===== src/rtl/schedule_fetch_sequencer.sv =====
// Resolves the active thermostat program instance for a time stamp by
// walking pattern -> week -> day -> instance through a 32-bit read port.
module schedule_fetch_sequencer #(
  parameter int G_ADDR_W = 10
) (
  input  logic                i_clk,
  input  logic                i_reset,
  input  logic                i_start,
  input  logic [5:0]          i_week_idx,
  input  logic [6:0]          i_day,
  input  logic [4:0]          i_hour,
  input  logic [5:0]          i_minute,
  output logic                o_mem_rd_en,
  output logic [G_ADDR_W-1:0] o_mem_addr,
  input  logic [31:0]         i_mem_rd_data,
  input  logic                i_mem_rd_valid,
  output logic                o_busy,
  output logic                o_done,
  output logic [31:0]         o_program_stc,
  output logic                o_program_error,
  output logic [2:0]          o_error_code
);

  typedef enum logic [3:0] {
    S_IDLE,
    S_CHK,
    S_RD_PAT,
    S_RD_WK_LO,
    S_RD_WK_HI,
    S_RD_DAY_LO,
    S_RD_DAY_HI,
    S_SCAN,
    S_RD_SLOT,
    S_RD_HDR,
    S_FIN
  } t_state;

  localparam logic [2:0] C_PAT  = 3'd1;
  localparam logic [2:0] C_WEEK = 3'd2;
  localparam logic [2:0] C_DAY  = 3'd3;
  localparam logic [2:0] C_OVL  = 3'd4;
  localparam logic [2:0] C_INST = 3'd5;
  localparam logic [2:0] C_TIME = 3'd6;

  t_state r_state;
  t_state w_nxt;

  logic [5:0]          r_week;
  logic [6:0]          r_day;
  logic [4:0]          r_hour;
  logic [5:0]          r_min;
  logic [5:0]          r_pat_wk;
  logic [5:0]          r_day_idx;
  logic [31:0]         r_lo;
  logic [62:0]         r_mask;
  logic [5:0]          r_idx;
  logic                r_hit;
  logic [31:0]         r_hdr;
  logic [2:0]          r_code;
  logic                r_pend;
  logic                r_rd_en;
  logic [G_ADDR_W-1:0] r_addr;
  logic                r_busy;
  logic                r_done;
  logic [31:0]         r_stc;
  logic                r_perr;
  logic [2:0]          r_ecode;

  logic                w_issue;
  logic [G_ADDR_W-1:0] w_addr;
  logic                w_abort;
  logic [2:0]          w_acode;
  logic                w_rv;
  logic                w_start;
  logic                w_last;
  logic [1:0]          w_q;
  logic [6:0]          w_slot;
  logic [2:0]          w_k;
  logic [63:0]         w_wk64;
  logic [5:0]          w_wday;
  logic [6:0]          w_pat;
  logic                w_slot_bit;

  assign w_rv    = i_mem_rd_valid && r_pend;
  assign w_start = i_start && !r_done;
  assign w_last  = (r_idx == 6'd62);

  assign w_q = (r_min < 6'd15) ? 2'd0 :
               (r_min < 6'd30) ? 2'd1 :
               (r_min < 6'd45) ? 2'd2 : 2'd3;
  assign w_slot = {r_hour, 2'b00} + {5'd0, w_q};

  // lowest set day bit selects the week byte
  always_comb begin
    w_k = '0;
    for (int j = 6; j >= 0; j--)
      if (r_day[j]) w_k = 3'(j);
  end

  assign w_wk64     = {i_mem_rd_data, r_lo};
  assign w_wday     = w_wk64[{w_k, 3'b000} +: 6];
  assign w_pat      = i_mem_rd_data[{r_week[1:0], 3'b000} +: 7];
  assign w_slot_bit = i_mem_rd_data[w_slot[4:0]];

  always_comb begin
    w_nxt   = r_state;
    w_issue = 1'b0;
    w_addr  = '0;
    w_abort = 1'b0;
    w_acode = '0;
    unique case (r_state)
      S_IDLE: if (w_start) w_nxt = S_CHK;
      S_CHK: begin
        if (r_hour > 5'd23 || r_min > 6'd59) begin
          w_abort = 1'b1;
          w_acode = C_TIME;
        end else if (r_week > 6'd51) begin
          w_abort = 1'b1;
          w_acode = C_PAT;
        end else begin
          w_nxt   = S_RD_PAT;
          w_issue = 1'b1;
          w_addr  = G_ADDR_W'(512 + r_week[5:2]);
        end
      end
      S_RD_PAT: if (w_rv) begin
        if (!w_pat[6]) begin
          w_abort = 1'b1;
          w_acode = C_PAT;
        end else begin
          w_nxt   = S_RD_WK_LO;
          w_issue = 1'b1;
          w_addr  = G_ADDR_W'(384 + 2 * w_pat[5:0]);
        end
      end
      S_RD_WK_LO: if (w_rv) begin
        w_nxt   = S_RD_WK_HI;
        w_issue = 1'b1;
        w_addr  = G_ADDR_W'(385 + 2 * r_pat_wk);
      end
      S_RD_WK_HI: if (w_rv) begin
        if (!i_mem_rd_data[31]) begin
          w_abort = 1'b1;
          w_acode = C_WEEK;
        end else begin
          w_nxt   = S_RD_DAY_LO;
          w_issue = 1'b1;
          w_addr  = G_ADDR_W'(256 + 2 * w_wday);
        end
      end
      S_RD_DAY_LO: if (w_rv) begin
        w_nxt   = S_RD_DAY_HI;
        w_issue = 1'b1;
        w_addr  = G_ADDR_W'(257 + 2 * r_day_idx);
      end
      S_RD_DAY_HI: if (w_rv) begin
        if (!i_mem_rd_data[31]) begin
          w_abort = 1'b1;
          w_acode = C_DAY;
        end else begin
          w_nxt = S_SCAN;
        end
      end
      S_SCAN: begin
        if (r_mask[r_idx]) begin
          w_nxt   = S_RD_SLOT;
          w_issue = 1'b1;
          w_addr  = G_ADDR_W'({r_idx, w_slot[6:5]});
        end else if (w_last) begin
          w_nxt = S_FIN;
        end
      end
      S_RD_SLOT: if (w_rv) begin
        if (w_slot_bit) begin
          w_nxt   = S_RD_HDR;
          w_issue = 1'b1;
          w_addr  = G_ADDR_W'({r_idx, 2'b11});
        end else begin
          w_nxt = w_last ? S_FIN : S_SCAN;
        end
      end
      S_RD_HDR: if (w_rv) begin
        if (!i_mem_rd_data[31]) begin
          w_abort = 1'b1;
          w_acode = C_INST;
        end else if (r_hit) begin
          w_abort = 1'b1;
          w_acode = C_OVL;
        end else begin
          w_nxt = w_last ? S_FIN : S_SCAN;
        end
      end
      S_FIN: w_nxt = S_IDLE;
      default: w_nxt = S_IDLE;
    endcase
    if (w_abort) w_nxt = S_FIN;
  end

  always_ff @(posedge i_clk or posedge i_reset) begin
    if (i_reset) begin
      r_state   <= S_IDLE;
      r_week    <= '0;
      r_day     <= '0;
      r_hour    <= '0;
      r_min     <= '0;
      r_pat_wk  <= '0;
      r_day_idx <= '0;
      r_lo      <= '0;
      r_mask    <= '0;
      r_idx     <= '0;
      r_hit     <= 1'b0;
      r_hdr     <= '0;
      r_code    <= '0;
      r_pend    <= 1'b0;
      r_rd_en   <= 1'b0;
      r_addr    <= '0;
      r_busy    <= 1'b0;
      r_done    <= 1'b0;
      r_stc     <= '0;
      r_perr    <= 1'b0;
      r_ecode   <= '0;
    end else begin
      r_state <= w_nxt;
      r_rd_en <= w_issue;
      r_busy  <= (w_nxt != S_IDLE);
      r_done  <= (r_state == S_FIN);
      if (w_issue) r_addr <= w_addr;
      // a read return only counts against a strobe we issued
      if (w_issue) r_pend <= 1'b1;
      else if (w_rv) r_pend <= 1'b0;
      if (w_abort) r_code <= w_acode;
      unique case (r_state)
        S_IDLE: if (w_start) begin
          r_week <= i_week_idx;
          r_day  <= i_day;
          r_hour <= i_hour;
          r_min  <= i_minute;
          r_idx  <= '0;
          r_hit  <= 1'b0;
          r_hdr  <= '0;
          r_code <= '0;
        end
        S_RD_PAT:    if (w_rv) r_pat_wk <= w_pat[5:0];
        S_RD_WK_LO:  if (w_rv) r_lo <= i_mem_rd_data;
        S_RD_WK_HI:  if (w_rv) r_day_idx <= w_wday;
        S_RD_DAY_LO: if (w_rv) r_lo <= i_mem_rd_data;
        S_RD_DAY_HI: if (w_rv) r_mask <= {i_mem_rd_data[30:0], r_lo};
        S_SCAN:      if (!r_mask[r_idx]) r_idx <= r_idx + 6'd1;
        S_RD_SLOT:   if (w_rv && !w_slot_bit) r_idx <= r_idx + 6'd1;
        S_RD_HDR: if (w_rv) begin
          r_idx <= r_idx + 6'd1;
          if (i_mem_rd_data[31] && !r_hit) begin
            r_hit <= 1'b1;
            r_hdr <= i_mem_rd_data;
          end
        end
        S_FIN: begin
          r_perr  <= (r_code != 3'd0);
          r_ecode <= r_code;
          r_stc   <= (r_code == 3'd0 && r_hit) ? r_hdr : 32'd0;
        end
        default: ;
      endcase
    end
  end

  assign o_mem_rd_en     = r_rd_en;
  assign o_mem_addr      = r_addr;
  assign o_busy          = r_busy;
  assign o_done          = r_done;
  assign o_program_stc   = r_stc;
  assign o_program_error = r_perr;
  assign o_error_code    = r_ecode;

endmodule

===== config.mk =====
export PLATFORM = asap7
export DESIGN_NAME = schedule_fetch_sequencer
export DESIGN_NICKNAME = d
export VERILOG_FILES = /design/src/rtl/schedule_fetch_sequencer.sv
export SDC_FILE = /design/constraint.sdc
export NUM_CORES = 1
export LEC_CHECK = 0
export BUFFER_PORTS_ARGS = -buffer_cell BUFx2_ASAP7_75t_R
export CORE_MARGIN = 0.75
export CORE_UTILIZATION = 45
export CORNER = TC
export DETAILED_ROUTE_END_ITERATION = 10
export PLACE_DENSITY = 0.64
export SYNTH_ARGS = -nofsm -noshare
export SYNTH_HDL_FRONTEND = slang
export SYNTH_SLANG_ARGS = --single-unit

===== constraint.sdc =====
# times in ps, capacitances in fF
create_clock -name i_clk -period 940 [get_ports i_clk]
set_input_delay 282 -clock i_clk [delete_from_list [all_inputs] [get_ports i_clk]]
set_output_delay 282 -clock i_clk [all_outputs]
set_load 2 [all_outputs]

# After elaboration in Yosys (flattened, before gate mapping)
# Cells that the tools add are included.
# op_classes
n_addsub	7
order_cmp	8
eq_ne	16
shift	2
mux	99
reduce_logical	25
# op_table
op	count
$mux W32	4
$mux W10	8
$mux W4	20
$pmux W10 S7	1
$pmux W32 S2	1
$shiftx A64 B7 Y6	1
$mux W3	14
$add A9 B7 Y10 const A	4
$pmux W4 S10	1
$shiftx A32 B6 Y7	1
$mux W1	30
$mux W6	4
$mux W8	3
$pmux W6 S4	1
$eq A4 B3 Y1 const B	4
$pmux W3 S5	1
$eq A4 B4 Y1 const B	3
$gt A6 B6 Y1 const B	2
$mux W2	6
$add A10 B4 Y10 const A	1
$ne A2 B2 Y1 const B	5
$reduce_and A2 Y1	5
$eq A4 B2 Y1 const B	2
$reduce_bool A4 Y1	2
other kinds (25)	33
# word_totals
reg_bits	227
inputBits	60
elab_cells	178

# Depth between registers and ports, before layout
# logic_depth
depth_word	12
ltp_mapped	13

# Worst setup path before layout
# OpenSTA, ideal clock, no wires.
# synth_timing
kind	input to register
startpoint	input port i_mem_rd_data[31]
endpoint	register r_addr[0], in the netlist o_mem_addr[0]
t_arrival_ps	525.5
required_ps	913.1
setup_slack_ps	387.5
path_stages	9
path_buffers	2
cell_sequence	BUFx2 AND2x2 AOI21x1 AO33x2 OA31x2 OR3x1 BUFx3 OA211x2 OAI21x1
# synth_between
elab_chain_cells	5
word_cells_on_any_way	12
# synth_lines
item	line	source
start: declaration	15	input logic [31:0] i_mem_rd_data,
$bmux W1 S5	103	assign w_slot_bit = i_mem_rd_data[w_slot[4:0]];
$mux W1 (not written as such)	103	
$mux W8 or $mux W1 (tied branches)	174	if (w_slot_bit) begin
$mux W8 or $mux W1 (tied branches)	173	S_RD_SLOT: if (w_rv) begin
$pmux W10 S7 or $pmux W1 S6 (tied branches)	111	unique case (r_state)
end signal: assignment	227	if (w_issue) r_addr <= w_addr;
end: declaration	62	logic [G_ADDR_W-1:0] r_addr;
# Several ways; a longest one is shown, not always the timed one. The select of a mux whose other input is x is not followed.
# A chain may end at the register's enable or synchronous reset.

# Worst setup path in the final report
# layout_timing
startpoint	input port i_mem_rd_valid
endpoint	register r_addr[3], in the netlist o_mem_addr[3]
# layout_between
elab_chain_cells	3
word_cells_on_any_way	12
# layout_lines
item	line	source
start: declaration	16	input logic i_mem_rd_valid,
$logic_and A1 B1 Y1 (*)	84	assign w_rv = i_mem_rd_valid && r_pend;
$mux W8 (tied with other cells)	173	
$pmux W10 S7 or $pmux W1 S6 (tied branches)	111	
# Mark *: on every way between the ends. The rest lies on a longest branch, timed or not.

==> metrics <==
status finished, final reports clean; nets 1,634; CP Data Required Time 1018 ps; minimum clock period 597 ps; pin slew with the least headroom to its limit 293 ps; top-count cell post-synth DFFASRHQNx1; M4 usage 0.0228; WHS Path Cells 1; Setup TNS 0 ps; wire per inst 2.62 um; routing usage on M2 0.296; number of port buffers 108; Worst Setup End Kind flop; top cells by count, synth 227 x DFFASRHQNx1, 150 x INVx1, 125 x AO21x1; WS Path Type primary input to flop; Clock Skews 9.35 ps; internal reg-to-reg setup slack 416 ps; pwr dens 6050 nW/um^2; Top Ports 109; Clock Path Buffers 3; CTS root buffer BUFx4; gp weighted congestion 0.602; asr flop ratio synth 1.00; vias post-DR 13,700; Power, Total 1.25 mW; mean area per synthesized cell 0.141 sq um; final wirelength 4560 um; Chip Height 21.6 um; Synth area leaders DFFASRHQNx1 47%, AO21x1 6.0%, NAND2x1 5.4%; Critical Path Fanout Max 20; post_cts resized 0; Yosys cell types 41; path depth of the worst reg2reg path 9; Slew HR 0.0846; clock sink count 227; hold path startpoint r_mask[30]; number of CTS-inserted buffers 27; Worst setup SP type primary input; top_reg_cell synth DFFASRHQNx1; # fillers 2,130; Global Route M3 Usage 0.236; GR peak layer M2; H-tree lvl count 1; clock transition at the registers of the reported paths 16 ps; endpoints failing setup 0; post-DP HPWL 3140 um; Area growth syn-to-layout 13.4%; worst min-delay path class flop to flop; All-Layer GR Usage 0.117; final hold vios 0; CP Launch Point i_mem_rd_valid; CTS tree done; Initial Util 0.454; reg-to-reg startpoint r_day[3]; DIE AREA 468 sq um; Cell Area, Synth 182 sq um; cells after synthesis 1,292; Yosys top cell by area DFFASRHQNx1; via/cell ratio 7.84; DR pass1 iterations 4; Cell Rows 74; setup bufs post-CTS 0; worst skew pair latency 104 ps; Initial DRC Count 384; MaxCap Viol Count 0; Max VDD drop 0.00168 V; global-route wire length before repair 6820 um; sequential area share after synthesis 0.472; Yosys reg bits 227; pin count of the biggest net entering global routing 171; die extent in x 21.6 um; RSZ-0062 raised after global routing no; Core Area 401 sq um; grt ovf 0; maximum clock rate 1.67 GHz; post-route clock period utilization 0.636; Critical R2R Capture o_mem_addr[3]; ANT nets after route 0; n_diodes 0; Hold EP r_mask[30]; layout cell share with drive strength beyond 1 0.255; vias in the first global route 11,800; CP arrival 676 ps; top cell type's share of synthesized area 0.472; Syn. warnings 1; CTS Hold Bufs 0; Slew Viols, Final 0; post-route DRC violation count 0; Leak 151 nW
how the worst max path moves through the flow:
stage | cells after the start | end | slack (ps)
2_1_floorplan | 1 | o_busy | 34
3_3_place_gp | 9 | o_mem_addr[3] | 252
3_5_place_dp | 9 | o_mem_addr[3] | 248
4_1_cts | 9 | o_mem_addr[3] | 354
5_1_grt | 9 | o_mem_addr[3] | 343
6_report | 9 | o_mem_addr[3] | 343
cells in the final DEF (no fill, tap or decap), types with 5 or more instances in the layout:
| master | n |
|---|---|
| DFFASRHQNx1 | 227 |
| TIEHIx1 | 227 |
| INVx1 | 149 |
| AO21x1 | 125 |
| BUFx2 | 118 |
| NAND2x1 | 112 |
| OA21x2 | 90 |
| AND3x1 | 73 |
| AND2x2 | 68 |
| NOR2x1 | 55 |
| OR3x1 | 45 |
| OA211x2 | 42 |
| AOI21x1 | 40 |
| AO32x1 | 40 |
| BUFx8 | 33 |
| OAI21x1 | 26 |
| AO221x1 | 18 |
| OR2x2 | 17 |
| OR4x1 | 14 |
| AND4x1 | 9 |
| AOI211x1 | 8 |
| BUFx3 | 8 |
| OAI22x1 | 5 |
per-layer routing:
metal,share of wire,wire (um)
M4,0.10,466
M7,0,0
M3,0.49,2240
M6,0,0
M5,0.019,85
M2,0.39,1770
sequential cells by signal, summed over array words and instances, names as in the netlist, 3 cells and up:
name / count
r_mask: 63
o_program_stc: 32
r_hdr: 32
r_lo: 32
o_mem_addr: 10
r_day: 7
r_day_idx: 6
r_idx: 6
r_min: 6
r_pat_wk: 6
r_week: 6
r_hour: 5
r_state: 4
o_error_code: 3
r_code: 3
layout make-up:
| class | count | area (sq um) | area share |
|---|---|---|---|
| tie | 227 | 9.93 | 0.0481 |
| clock inverter | 1 | 0.117 | 0.000565 |
| timing repair buffer | 120 | 9.80 | 0.0474 |
| tap | 148 | 4.32 | 0.0209 |
| clock buffer | 49 | 7.42 | 0.0359 |
| sequential | 227 | 86.1 | 0.417 |
| inverter | 151 | 6.68 | 0.0323 |
| multi-input combinational | 820 | 82.3 | 0.398 |
worst max-delay path, stage by stage:
cell and delay (ps):
BUFx2 21, NAND2x1 55, OR4x1 98, OR3x1 62, OR3x1 34, OA211x2 36, OA221x2 27, OA211x2 39
AOI21x1 13
through the flow:
step           setup WS, ps  hold WS [ps]  cell area [sq um]  instances  utilization
4_1_cts                 354          56.5                206       1741        0.513
5_1_grt                 343          57.9                207       1743        0.515
3_3_place_gp            252          56.6                198       1691        0.494
3_5_place_dp            248          56.9                198       1691        0.494
6_report                343          56.4                207       1743        0.515
2_1_floorplan          33.6          54.6                192       1518            -
where the power goes:
group          leakage [nW]  internal [mW]  total, mW  switching (mW)
combinational           102          0.256      0.541           0.285
clock                  9.99          0.148      0.250           0.103
sequential             39.3          0.369      0.459          0.0906
total                   151          0.773       1.25           0.478
cells by family after synthesis:
kind of cell,share of synthesized area
AO/OA/AOI/OAI,0.253
XOR/XNOR,0.000880
AND/OR/NAND/NOR,0.198
flip-flops,0.472
buffers and inverters,0.0759
other,0.000240
No activity file was read; power rests on OpenSTA's default activity.
